--- src/rtl/fp_pkg.sv ---
// Shared binary32 constants and divider state type.
// Imported by the divider and the operand classifier.
package fp_pkg;

  localparam int FP32_EXP_W = 8;
  localparam int FP32_MANT_W = 23;
  localparam int FP32_BIAS = 127;
  localparam logic [31:0] FP32_QNAN = 32'h7FC0_0000;
  localparam logic [7:0] FP32_INF_EXP = 8'hFF;

  typedef enum logic [1:0] {
    IDLE,
    ITER,
    NORM,
    DONE
  } fp_div_state_t;

endpackage

--- src/rtl/fp_div_seq_classify.sv ---
// Per-operand decode: zero (denormals flushed), inf, NaN and the
// significand with its hidden bit restored.
module fp_classify
  import fp_pkg::*;
#(
  parameter int EXP_W = FP32_EXP_W,
  parameter int MANT_W = FP32_MANT_W
) (
  input  logic [EXP_W+MANT_W-1:0] x,
  output logic                    is_zero,
  output logic                    is_inf,
  output logic                    is_nan,
  output logic [MANT_W:0]         mant
);

  logic [EXP_W-1:0] e;
  logic [MANT_W-1:0] f;

  assign e = x[EXP_W+MANT_W-1 -: EXP_W];
  assign f = x[MANT_W-1:0];

  assign is_zero = (e == '0);
  assign is_inf = (&e) && (f == '0);
  assign is_nan = (&e) && (f != '0);
  assign mant = is_zero ? '0 : {1'b1, f};

endmodule

--- src/rtl/fp_div_seq.sv ---
// Iterative binary32 divider, one restoring quotient bit per clock.
// Truncating, flush-to-zero, valid/ready on both sides.
module fp_div_seq
  import fp_pkg::*;
#(
  parameter int EXP_W = FP32_EXP_W,
  parameter int MANT_W = FP32_MANT_W,
  parameter int BIAS = FP32_BIAS
) (
  input  logic                    clk,
  input  logic                    rst,
  input  logic                    in_valid,
  output logic                    in_ready,
  input  logic [EXP_W+MANT_W:0]   flp_a,
  input  logic [EXP_W+MANT_W:0]   flp_b,
  output logic                    out_valid,
  input  logic                    out_ready,
  output logic [EXP_W+MANT_W:0]   result,
  output logic                    sign,
  output logic [EXP_W-1:0]        exponent,
  output logic [MANT_W-1:0]       quot,
  output logic                    div_by_zero,
  output logic                    invalid
);

  localparam int W = EXP_W + MANT_W + 1;
  localparam int QW = MANT_W + 2;
  localparam int EW = EXP_W + 2;
  localparam logic [4:0] CNT_INIT = 5'(MANT_W + 1);
  localparam logic signed [EW-1:0] BIAS_S = EW'(BIAS);
  localparam logic signed [EW-1:0] EMAX = {2'b00, {EXP_W{1'b1}}};
  localparam logic signed [EW-1:0] ONE_S = EW'(1);
  localparam logic [EXP_W-1:0] EXP_ONES = '1;
  localparam logic [MANT_W-1:0] QNAN_Q = {1'b1, {(MANT_W-1){1'b0}}};

  fp_div_state_t state, next;

  logic za, ia, na, zb, ib, nb;
  logic [MANT_W:0] ma, mb;
  logic accept, special;

  logic [QW-1:0] rem, qsr;
  logic [MANT_W:0] mb_r;
  logic [4:0] cnt;
  logic signed [EW-1:0] e_r;
  logic s_r;

  logic [EXP_W-1:0] st_exp;
  logic [MANT_W-1:0] st_quot;
  logic st_dbz, st_inv;

  logic [EXP_W-1:0] sp_exp;
  logic [MANT_W-1:0] sp_quot;
  logic sp_dbz, sp_inv;

  logic qb;
  logic [MANT_W:0] diff;
  logic [QW-1:0] rem_nx;

  logic signed [EW-1:0] e_adj;
  logic [MANT_W-1:0] n_quot;
  logic [EXP_W-1:0] n_exp;
  logic [MANT_W-1:0] n_frac;

  fp_classify #(.EXP_W(EXP_W), .MANT_W(MANT_W)) u_cls_a (
    .x(flp_a[W-2:0]),
    .is_zero(za),
    .is_inf(ia),
    .is_nan(na),
    .mant(ma)
  );

  fp_classify #(.EXP_W(EXP_W), .MANT_W(MANT_W)) u_cls_b (
    .x(flp_b[W-2:0]),
    .is_zero(zb),
    .is_inf(ib),
    .is_nan(nb),
    .mant(mb)
  );

  assign accept = in_valid && in_ready;
  assign special = na | nb | ia | ib | za | zb;

  // Priority matters: NaN/indeterminate beats inf dividend beats x/0.
  always_comb begin
    sp_exp = '0;
    sp_quot = '0;
    sp_dbz = 1'b0;
    sp_inv = 1'b0;
    if (na || nb || (za && zb) || (ia && ib)) begin
      sp_exp = EXP_ONES;
      sp_quot = QNAN_Q;
      sp_inv = 1'b1;
    end else if (ia) begin
      sp_exp = EXP_ONES;
    end else if (zb) begin
      sp_exp = EXP_ONES;
      sp_dbz = 1'b1;
    end
  end

  // rem < 2*mb, so a successful subtract always fits back in MANT_W+1 bits.
  assign qb = (rem >= {1'b0, mb_r});
  assign diff = rem[QW-2:0] - mb_r;
  assign rem_nx = qb ? {diff, 1'b0} : {rem[QW-2:0], 1'b0};

  assign e_adj = qsr[QW-1] ? e_r : e_r - ONE_S;
  assign n_quot = qsr[QW-1] ? qsr[QW-2:1] : qsr[QW-3:0];

  always_comb begin
    n_exp = e_adj[EXP_W-1:0];
    n_frac = n_quot;
    if (e_adj >= EMAX) begin
      n_exp = EXP_ONES;
      n_frac = '0;
    end else if (e_adj[EW-1] || e_adj == ONE_S - ONE_S) begin
      n_exp = '0;
      n_frac = '0;
    end
  end

  always_ff @(posedge clk) begin
    if (rst) state <= IDLE;
    else state <= next;
  end

  always_comb begin
    next = state;
    unique case (state)
      IDLE: if (accept) next = special ? DONE : ITER;
      ITER: if (cnt == '0) next = NORM;
      NORM: next = DONE;
      DONE: if (out_valid && out_ready) next = IDLE;
      default: next = IDLE;
    endcase
  end

  always_comb begin
    in_ready = (state == IDLE) && !rst;
  end

  assign result = invalid ? {1'b0, EXP_ONES, QNAN_Q}
                          : {sign, exponent, quot};

  always_ff @(posedge clk) begin
    if (rst) begin
      rem <= '0;
      qsr <= '0;
      mb_r <= '0;
      cnt <= '0;
      e_r <= '0;
      s_r <= 1'b0;
      st_exp <= '0;
      st_quot <= '0;
      st_dbz <= 1'b0;
      st_inv <= 1'b0;
      out_valid <= 1'b0;
      sign <= 1'b0;
      exponent <= '0;
      quot <= '0;
      div_by_zero <= 1'b0;
      invalid <= 1'b0;
    end else begin
      unique case (state)
        IDLE: begin
          if (accept) begin
            div_by_zero <= 1'b0;
            invalid <= 1'b0;
            s_r <= flp_a[W-1] ^ flp_b[W-1];
            rem <= {1'b0, ma};
            mb_r <= mb;
            qsr <= '0;
            cnt <= CNT_INIT;
            e_r <= {2'b00, flp_a[W-2 -: EXP_W]}
                 - {2'b00, flp_b[W-2 -: EXP_W]} + BIAS_S;
            st_exp <= sp_exp;
            st_quot <= sp_quot;
            st_dbz <= sp_dbz;
            st_inv <= sp_inv;
          end
        end
        ITER: begin
          rem <= rem_nx;
          qsr <= {qsr[QW-2:0], qb};
          cnt <= cnt - 5'd1;
        end
        NORM: begin
          st_exp <= n_exp;
          st_quot <= n_frac;
        end
        DONE: begin
          if (!out_valid) begin
            out_valid <= 1'b1;
            sign <= s_r;
            exponent <= st_exp;
            quot <= st_quot;
            div_by_zero <= st_dbz;
            invalid <= st_inv;
          end else if (out_ready) begin
            out_valid <= 1'b0;
          end
        end
        default: ;
      endcase
    end
  end

endmodule

--- config.mk ---
export PLATFORM = asap7
export DESIGN_NAME = fp_div_seq
export DESIGN_NICKNAME = d
export VERILOG_FILES = /design/src/rtl/fp_pkg.sv /design/src/rtl/fp_div_seq_classify.sv /design/src/rtl/fp_div_seq.sv
export SDC_FILE = /design/constraint.sdc
export NUM_CORES = 1
export LEC_CHECK = 0
export BUFFER_PORTS_ARGS = -buffer_cell BUFx2_ASAP7_75t_R
export CAP_MARGIN = 5
export CORE_UTILIZATION = 49
export CORNER = TC
export DETAILED_ROUTE_END_ITERATION = 10
export PLACE_DENSITY = 0.7
export SLEW_MARGIN = 20
export SYNTH_ARGS = -nofsm -noshare
export SYNTH_HDL_FRONTEND = slang
export SYNTH_HIERARCHICAL = 1
export SYNTH_MINIMUM_KEEP_SIZE = 0
export SYNTH_SLANG_ARGS = --single-unit
--- constraint.sdc ---
# times in ps, capacitances in fF
create_clock -name clk -period 460 [get_ports clk]
set_input_delay 0 -clock clk [delete_from_list [all_inputs] [get_ports clk]]
set_output_delay 0 -clock clk [all_outputs]
set_load 2 [all_outputs]
==> results of run 1 <==
[final timing paths]
kind,depth (start not counted),endpoint
setup / recovery,10,rem[22]
hold / removal,5,rem[3]
setup reg to reg,10,rem[22]
hold reg to reg,1,st_exp[5]
[final cells by class]
type                    instances  area [µm²]
inverters                     104        4.58
repair buffers                291        21.7
clock buffers                  19        3.51
clock inverters                13        2.62
multi-input cells             839        93.1
well taps                     128        3.73
fillers                      1537         126
flip-flops and latches        160        46.7
[state kept, by name (all words and copies together), names as in the netlist]
name and flops:
st_inv 1, invalid 1, st_exp 8, st_quot 23, sign 1, state 2
rem 25, s_r 1, out_valid 1, st_dbz 1, cnt 5, e_r 10
qsr 25, quot 23, exponent 8, div_by_zero 1, mb_r 24
[per-layer routing]
layer | vias to the layer above | global-route usage [%]
M3 | 575 | 20.3
M6 | 0 | 0
M2 | 6121 | 23.7
M1 | 4518 | -
M7 | - | 0
M5 | 0 | 2.03
M4 | 84 | 2.40
[critical path, stage by stage, from the launching register on]
cell and delay, ps:
DFFHQNx1 75, XNOR2x2 46, AND2x2 23, AO32x1 34
AO32x1 40, AOI211x1 21, OAI21x1 43, AND2x4 49
OR3x1 32, OA211x2 38, AOI221x1 16
[through the flow]
step                setup slack, ps  utilization [%]  hold slack (ps)
finish                         20.5             58.3             2.95
global route                   6.49             58.3            0.173
CTS                            23.8             58.3           0.0326
detailed placement             33.3             53.0             38.0
global placement               37.5             53.0             36.1
floorplan                      74.2                -             15.6
[logic make-up after synthesis]
family | count (synthesis) | synth area share (%)
simple gates | 410 | 25.8
flops | 160 | 31.0
xor+xnor | 73 | 7.84
fa+ha+maj | 21 | 2.03
compound gates | 335 | 26.3
buf+inv | 177 | 7.00
[placed cells by master, fill, tap and decap left out, types with 17 or more instances in the layout]
cell type  Yosys  routed
NAND2x1       69      69
AND2x4        22      22
AO21x1        69      69
AND2x2       160     160
DFFHQNx1     160     160
OAI22x1       46      46
INVx1        104     103
OAI21x1       32      32
OR2x2         19      19
AND3x1        35      35
NOR2x1        22      22
OR3x1         37      37
BUFx2         61     275
OA21x2        62      62
XNOR2x2       52      52
OR4x1         18      18
OA211x2       69      69
MAJx2         17      17
[repair_timing]
item                                   in CTS  in global routing
setup endpoints to repair                   0                  0
endpoints found under the hold margin      55                  2
resized for setup                           0                  0
hold buffers                              136                  2
[where the power goes]
group	internal, mW	leakage (nW)	switching, mW
Combinational	0.629	122	0.581
Sequential	0.540	35.5	0.0824
Clock	0.176	7.01	0.184
Total	1.34	165	0.847
==> results.sh, run 1 <==
export IMPL_viasPerCell=7.27
export IMPL_cts_tree="built"
export IMPL_drt_first_pass_iters=4
export IMPL_postLayoutCellArea_um2=176
export IMPL_grt_max_degree=72
export IMPL_initial_core_util_pct=49.9
export IMPL_worstMarginPinSlew_ps=203
export IMPL_yosys_top_cells_count="AND2x2 (160), DFFHQNx1 (160), INVx1 (104)"
export IMPL_wl_m2_um=1250
export IMPL_cts_buffers=17
export IMPL_wirelength_um=3130
export IMPL_clk_latency_ps=86
export IMPL_grt_pass1_vias=10300
export IMPL_area_delta_synth_final_pct=17.0
export IMPL_rsz0062_at_grt="false"
export IMPL_ys_warn_count=34
export IMPL_ys_seq_area_share_pct=31.0
export IMPL_via_count=11300
export IMPL_fin_skew_ps=6.66
export IMPL_drt_iter0_drc=197
export IMPL_place_area_um2=160
export IMPL_dr_wl_m4_um=296
export IMPL_track_usage_pct=9.99
export IMPL_core_area_um2=301
export IMPL_crit_fanout=15
export IMPL_synth_seq_cells=160
export IMPL_power_leakage_nw=165
export IMPL_globalRouteOverflowTotal=0
export IMPL_relSlewSlack_pct=36.4
export IMPL_async_flop_share_pct=0
export IMPL_arrival_ps=506
export IMPL_synthCells=1176
export IMPL_diodes=0
export IMPL_power_mw=2.19
export IMPL_setup_worst_path_class="flip-flop to flip-flop"
export IMPL_dieHeight_um=19.5
export IMPL_hold_violations=0
export IMPL_synth_area_leaders="DFFHQNx1 (31%), AND2x2 (9.3%), XNOR2x2 (5.5%), OA211x2 (5.4%), OAI22x1 (4.5%)"
export IMPL_row_count=64
export IMPL_avgSynthCellArea_um2=0.128
export IMPL_status="completed"
export IMPL_post_drt_wl_per_cell_um=2.01
export IMPL_cp_end_kind="flip-flop"
export IMPL_io_buffers=135
export IMPL_postCtsSetupBuffers=0
export IMPL_setup_viol=0
export IMPL_place_congestion=0.563
export IMPL_grt_pass1_wl_um=5020
export IMPL_rr_startpoint="mb_r[12]"
export IMPL_die_w_um=19.5
export IMPL_cap_violations=0
export IMPL_htreeDepth=4
export IMPL_clk_pin_slew_ps=20
export IMPL_power_density_mw_per_mm2=12500
export IMPL_hpwl_um=2220
export IMPL_final_cell_count_no_fill=1554
export IMPL_max_freq_mhz=2280
export IMPL_die_area_um2=381
export IMPL_clock_path_buffers=2
export IMPL_cp_start_kind="flip-flop"
export IMPL_rrSetupSlack_ps=21
export IMPL_ys_types=45
export IMPL_fin_crit_sh_pct=95.5
export IMPL_slew_viol_final=0
export IMPL_dr_wl_m3_um=1510
export IMPL_synth_top_area_cell="DFFHQNx1"
export IMPL_syn_area_um2=150
export IMPL_worstHoldPathType="input pin to flip-flop"
export IMPL_syn_nets=1248
export IMPL_hold_start="flp_a[3]"
export IMPL_dp_cells=1384
export IMPL_layout_drive_gt1_share_pct=53.2
export IMPL_synth_ff_type="DFFHQNx1"
export IMPL_drc_errors=0
export IMPL_fin_tns_setup_ps=0
export IMPL_period_minus_slack_ps=439
export IMPL_ctsRootBufferMaster="BUFx4"
export IMPL_highest_layer="M5"
export IMPL_critPathRequiredTime_ps=526
export IMPL_numClockSinks=160
export IMPL_synth_top_area_share_pct=31.0
export IMPL_ios=136
export IMPL_startpoint="mb_r[12]"
export IMPL_nets=1485
export IMPL_drtAntennaViolNets=0
export IMPL_ir_drop_mv=4.28
Power figures use the tool's default switching activity.
==> run 2: changes to the inputs <==
- RECOVER_POWER: default -> 25
- SKIP_LAST_GASP: default -> 1
==> results.sh, run 2 (same netlist as run 1, synthesis figures left out) <==
export IMPL_status="completed"
export IMPL_drt_iter0_drc=197
export IMPL_path_cells="XNOR2x2 -> AND2x2 -> AO32x1 -> AO32x1 -> AOI211x1 -> OAI21x1 -> AND2x4 -> OR3x1 -> OA211x2 -> AOI221x1"
export IMPL_use_m3_pct=20.3
export IMPL_hold_violations=0
export IMPL_power_leakage_nw=165
export IMPL_pre_cts_slack_ps=33.3
export IMPL_ir_drop_mv=4.28
export IMPL_clock_path_buffers=2
export IMPL_crit_family="compound AO/OA/AOI/OAI gates"
export IMPL_reg_top3="qsr: 25 flops, rem: 25 flops, mb_r: 24 flops"
export IMPL_relSlewSlack_pct=36.4
export IMPL_drc_errors=0
export IMPL_setup_viol=0
export IMPL_numClockSinks=160
export IMPL_final_core_util_pct=58.3
export IMPL_arrival_ps=506
export IMPL_critPathRequiredTime_ps=526
export IMPL_startpoint="mb_r[12]"
export IMPL_crit_fanout=15
export IMPL_ctsRootBufferMaster="BUFx4"
export IMPL_cpMaxStageDelayCell="DFFHQNx1"
export IMPL_worstHoldPathType="input pin to flip-flop"
export IMPL_cts_tree="built"
export IMPL_post_drt_wl_per_cell_um=2.01
export IMPL_critPathMaxStageDelay_ps=75
export IMPL_rr_startpoint="mb_r[12]"
export IMPL_clk_latency_ps=86
export IMPL_postLayoutCellArea_um2=176
export IMPL_fin_tns_setup_ps=0
export IMPL_slew_viol_final=0
export IMPL_core_area_um2=301
export IMPL_hold_start="flp_a[3]"
export IMPL_period_minus_slack_ps=439
export IMPL_drt_first_pass_iters=4
export IMPL_mostFrequentLayoutCells="BUFx2 (276), AND2x2 (160), DFFHQNx1 (160)"
export IMPL_holdWs_ps=2.95
export IMPL_fin_ws_ps=20.5
export IMPL_cp_start_kind="flip-flop"
export IMPL_io_buffers=135
export IMPL_layout_drive_gt1_share_pct=53.2
export IMPL_critPathBufInv=0
export IMPL_clk_pin_slew_ps=20
export IMPL_viasPerCell=7.27
export IMPL_fin_skew_ps=6.66
export IMPL_power_density_mw_per_mm2=12500
export IMPL_grt_pass1_wl_um=5020
export IMPL_fin_crit_sh_pct=95.5
export IMPL_gr_max_usage_layer="M2"
export IMPL_globalRouteOverflowTotal=0
export IMPL_row_count=64
export IMPL_track_usage_pct=9.99
export IMPL_initial_core_util_pct=49.9
export IMPL_place_congestion=0.563
export IMPL_via_count=11300
export IMPL_dieHeight_um=19.5
export IMPL_rsz0062_at_grt="false"
export IMPL_grtUsagem4_pct=2.40
export IMPL_ios=136
export IMPL_postCtsSetupBuffers=0
export IMPL_cp_end_kind="flip-flop"
export IMPL_grt_max_degree=72
export IMPL_final_common_cell="BUFx2"
export IMPL_hpwl_um=2220
export IMPL_worst_path_most_repeated_cell="AO32x1"
export IMPL_cts_buffers=17
export IMPL_grt_pass1_vias=10300
export IMPL_max_freq_mhz=2280
export IMPL_setup_worst_path_class="flip-flop to flip-flop"
export IMPL_wirelength_um=3130
export IMPL_use_m2_pct=23.7
export IMPL_nets=1485
export IMPL_cap_violations=0
export IMPL_diodes=0
export IMPL_die_area_um2=381
export IMPL_place_area_um2=160
export IMPL_die_w_um=19.5
export IMPL_htreeDepth=4
export IMPL_drtAntennaViolNets=0
export IMPL_area_delta_synth_final_pct=17.0
export IMPL_worstMarginPinSlew_ps=203
[run 2: cell count changes in the layout (fill, tap and decap cells not counted)]
| cell | delta |
|---|---|
| BUFx2 | +1 |
| BUFx3 | -1 |
[run 2: path summary, 6_finish.rpt]
| check | to | slack, ps | depth (start not counted) |
|---|---|---|---|
| max | rem[22] | 21 | 10 |
| max reg2reg | rem[22] | 21 | 10 |
| min | rem[3] | 3 | 5 |
| min reg2reg | st_exp[5] | 60 | 1 |
[run 2: per-layer routing]
layer  part of all wire, %  routed length [µm]
M2                      40                1250
M3                      48                1510
M4                     9.5                 296
M5                     2.5                  79
M6                       0                   0
M7                       0                   0
[run 2: cell type report]
class,count,area (µm²)
Multi-Input combinational cell,839,93.1
Clock inverter,13,2.62
Inverter,104,4.58
Sequential cell,160,46.7
Fill cell,1538,126
Clock buffer,19,3.51
Tap cell,128,3.73
Timing Repair Buffer,291,21.6
[run 2: power breakdown]
part / internal (mW) / switching, mW
logic: 0.629 / 0.581
clock network: 0.176 / 0.184
registers: 0.540 / 0.0824
[run 2: timing repair]
item                      4_1_cts  5_1_grt
resized for setup               0        0
hold endpoints to repair       55        2
hold buffers                  136        2
[run 2: metrics by stage]
step	power, mW	cells
4_1_cts	2.19	1552
2_1_floorplan	1.69	1176
5_1_grt	2.26	1554
6_report	2.19	1554
3_3_place_gp	1.80	1384
3_5_place_dp	1.81	1384
[run 2: worst reg2reg max path: stages (launching register included)]
cell and delay [ps]:
DFFHQNx1 75, XNOR2x2 46, AND2x2 23, AO32x1 34
AO32x1 40, AOI211x1 21, OAI21x1 43, AND2x4 51
OR3x1 34, OA211x2 38, AOI221x1 16
==> run 3: changes to the inputs <==
- SLEW_MARGIN: 20 -> 25
- clock period: 460 -> 540 ps (I/O delays scaled with it)
==> results.sh, run 3 (same netlist as run 1, synthesis figures left out) <==
export IMPL_status="complete, but fails checks"
export IMPL_violations="max-slew violations"
export IMPL_cap_violations=0
export IMPL_cts_tree="built"
export IMPL_track_usage_pct=9.85
export IMPL_dr_wl_m3_um=1480
export IMPL_wl_m2_um=1260
export IMPL_arrival_ps=510
export IMPL_clk_pin_slew_ps=18
export IMPL_initial_core_util_pct=49.9
export IMPL_ios=136
export IMPL_via_count=11100
export IMPL_clk_latency_ps=87
export IMPL_viasPerCell=7.23
export IMPL_nets=1469
export IMPL_cts_buffers=17
export IMPL_diodes=0
export IMPL_critPathMaxStageDelay_ps=76
export IMPL_io_buffers=135
export IMPL_fin_skew_ps=6.90
export IMPL_htreeDepth=4
export IMPL_numClockSinks=160
export IMPL_final_common_cell="BUFx2"
export IMPL_globalRouteOverflowTotal=0
export IMPL_critPathBufInv=1
export IMPL_crit_fanout=23
export IMPL_cts_resized=0
export IMPL_clock_path_buffers=2
export IMPL_pre_cts_slack_ps=103
export IMPL_drt_iter0_drc=302
export IMPL_place_congestion=0.572
export IMPL_dr_wl_m4_um=258
export IMPL_worstMarginPinSlew_ps=431
export IMPL_fillers=1517
export IMPL_area_delta_synth_final_pct=16.9
export IMPL_power_density_mw_per_mm2=10800
export IMPL_layout_drive_gt1_share_pct=52.6
export IMPL_grt_max_degree=66
export IMPL_reg_top3="qsr: 25 flops, rem: 25 flops, mb_r: 24 flops"
export IMPL_grt_pass1_vias=10200
export IMPL_relSlewSlack_pct=-34.8
export IMPL_fin_tns_setup_ps=0
export IMPL_drt_first_pass_iters=4
export IMPL_max_freq_mhz=2240
export IMPL_grt_pass1_wl_um=4980
export IMPL_hold_violations=0
export IMPL_wirelength_um=3080
export IMPL_postLayoutCellArea_um2=176
export IMPL_rsz0062_at_grt="false"
export IMPL_cp_start_kind="flip-flop"
export IMPL_cp_end_kind="flip-flop"
export IMPL_postCtsSetupBuffers=0
export IMPL_core_area_um2=301
export IMPL_period_minus_slack_ps=446
export IMPL_path_cells="AND4x2 -> AND3x2 -> AND5x2 -> INVx1 -> AND3x2 -> AND2x2 -> AOI21x1 -> NAND3x2 -> OA211x2 -> AOI211x1"
export IMPL_cpMaxStageDelayCell="DFFHQNx1"
export IMPL_die_area_um2=381
export IMPL_crit_family="simple AND/OR/NAND/NOR gates"
export IMPL_fin_crit_sh_pct=82.6
export IMPL_mostFrequentLayoutCells="BUFx2 (266), AND2x2 (160), DFFHQNx1 (160)"
export IMPL_dp_cells=1378
export IMPL_power_leakage_nw=165
export IMPL_setup_worst_path_class="flip-flop to flip-flop"
export IMPL_fin_ws_ps=94.0
export IMPL_ir_drop_mv=3.62
export IMPL_critPathRequiredTime_ps=604
export IMPL_dieHeight_um=19.5
export IMPL_hold_buffers=126
export IMPL_place_area_um2=159
export IMPL_worst_path_most_repeated_cell="AND3x2"
export IMPL_drc_errors=0
export IMPL_post_drt_wl_per_cell_um=2.00
export IMPL_drtAntennaViolNets=0
export IMPL_final_cell_count_no_fill=1538
export IMPL_hpwl_um=2190
export IMPL_die_w_um=19.5
export IMPL_setup_viol=0
export IMPL_worstHoldPathType="input pin to flip-flop"
export IMPL_ctsRootBufferMaster="BUFx4"
export IMPL_row_count=64
export IMPL_slew_viol_final=66
[run 3: area by class of cell]
class	count	area, µm²	area share, %
well taps	128	3.73	2.12
clock inverters	13	3.16	1.80
clock buffers	19	4.01	2.28
flip-flops and latches	160	46.7	26.6
inverters	104	4.55	2.59
multi-input cells	839	93.1	53.0
repair buffers	275	20.5	11.7
[run 3: worst reg2reg max path: cells and delay by family (launching register included)]
family	cells	stage delay [ps]
AO/OA/AOI/OAI	3	100
buffers and inverters	1	9
flip-flops	1	76
AND/OR/NAND/NOR	6	240
[run 3: path summary, 6_finish.rpt]
check	startpoint	end	slack (ps)	cells after the start
setup / recovery	e_r[0]	st_quot[22]	94	10
hold / removal	flp_a[19]	rem[19]	3	5
setup reg to reg	e_r[0]	st_quot[22]	94	10
hold reg to reg	st_inv	st_inv	61	1
[run 3: metal layers]
metal | vias to the layer above | GRT usage, % | part of all wire, %
M1 | 4486 | - | -
M2 | 5997 | 23.5 | 41
M3 | 562 | 20.1 | 48
M4 | 82 | 2.21 | 8.4
M5 | 0 | 1.87 | 2.3
M6 | 0 | 0 | 0
M7 | - | 0 | 0
[run 3: through the flow]
step / power (mW) / utilization [%] / hold slack [ps]
2_1_floorplan: 1.44 / - / 15.6
3_3_place_gp: 1.53 / 52.7 / 36.3
3_5_place_dp: 1.54 / 52.9 / 36.8
4_1_cts: 1.90 / 58.3 / 1.17
5_1_grt: 1.96 / 58.3 / 0.541
6_report: 1.90 / 58.3 / 3.04
[run 3: power by group]
group | internal, mW | switching [mW] | leakage (nW)
clock | 0.177 | 0.172 | 8.52
combinational | 0.531 | 0.485 | 121
sequential | 0.459 | 0.0743 | 35.5
total | 1.17 | 0.731 | 165
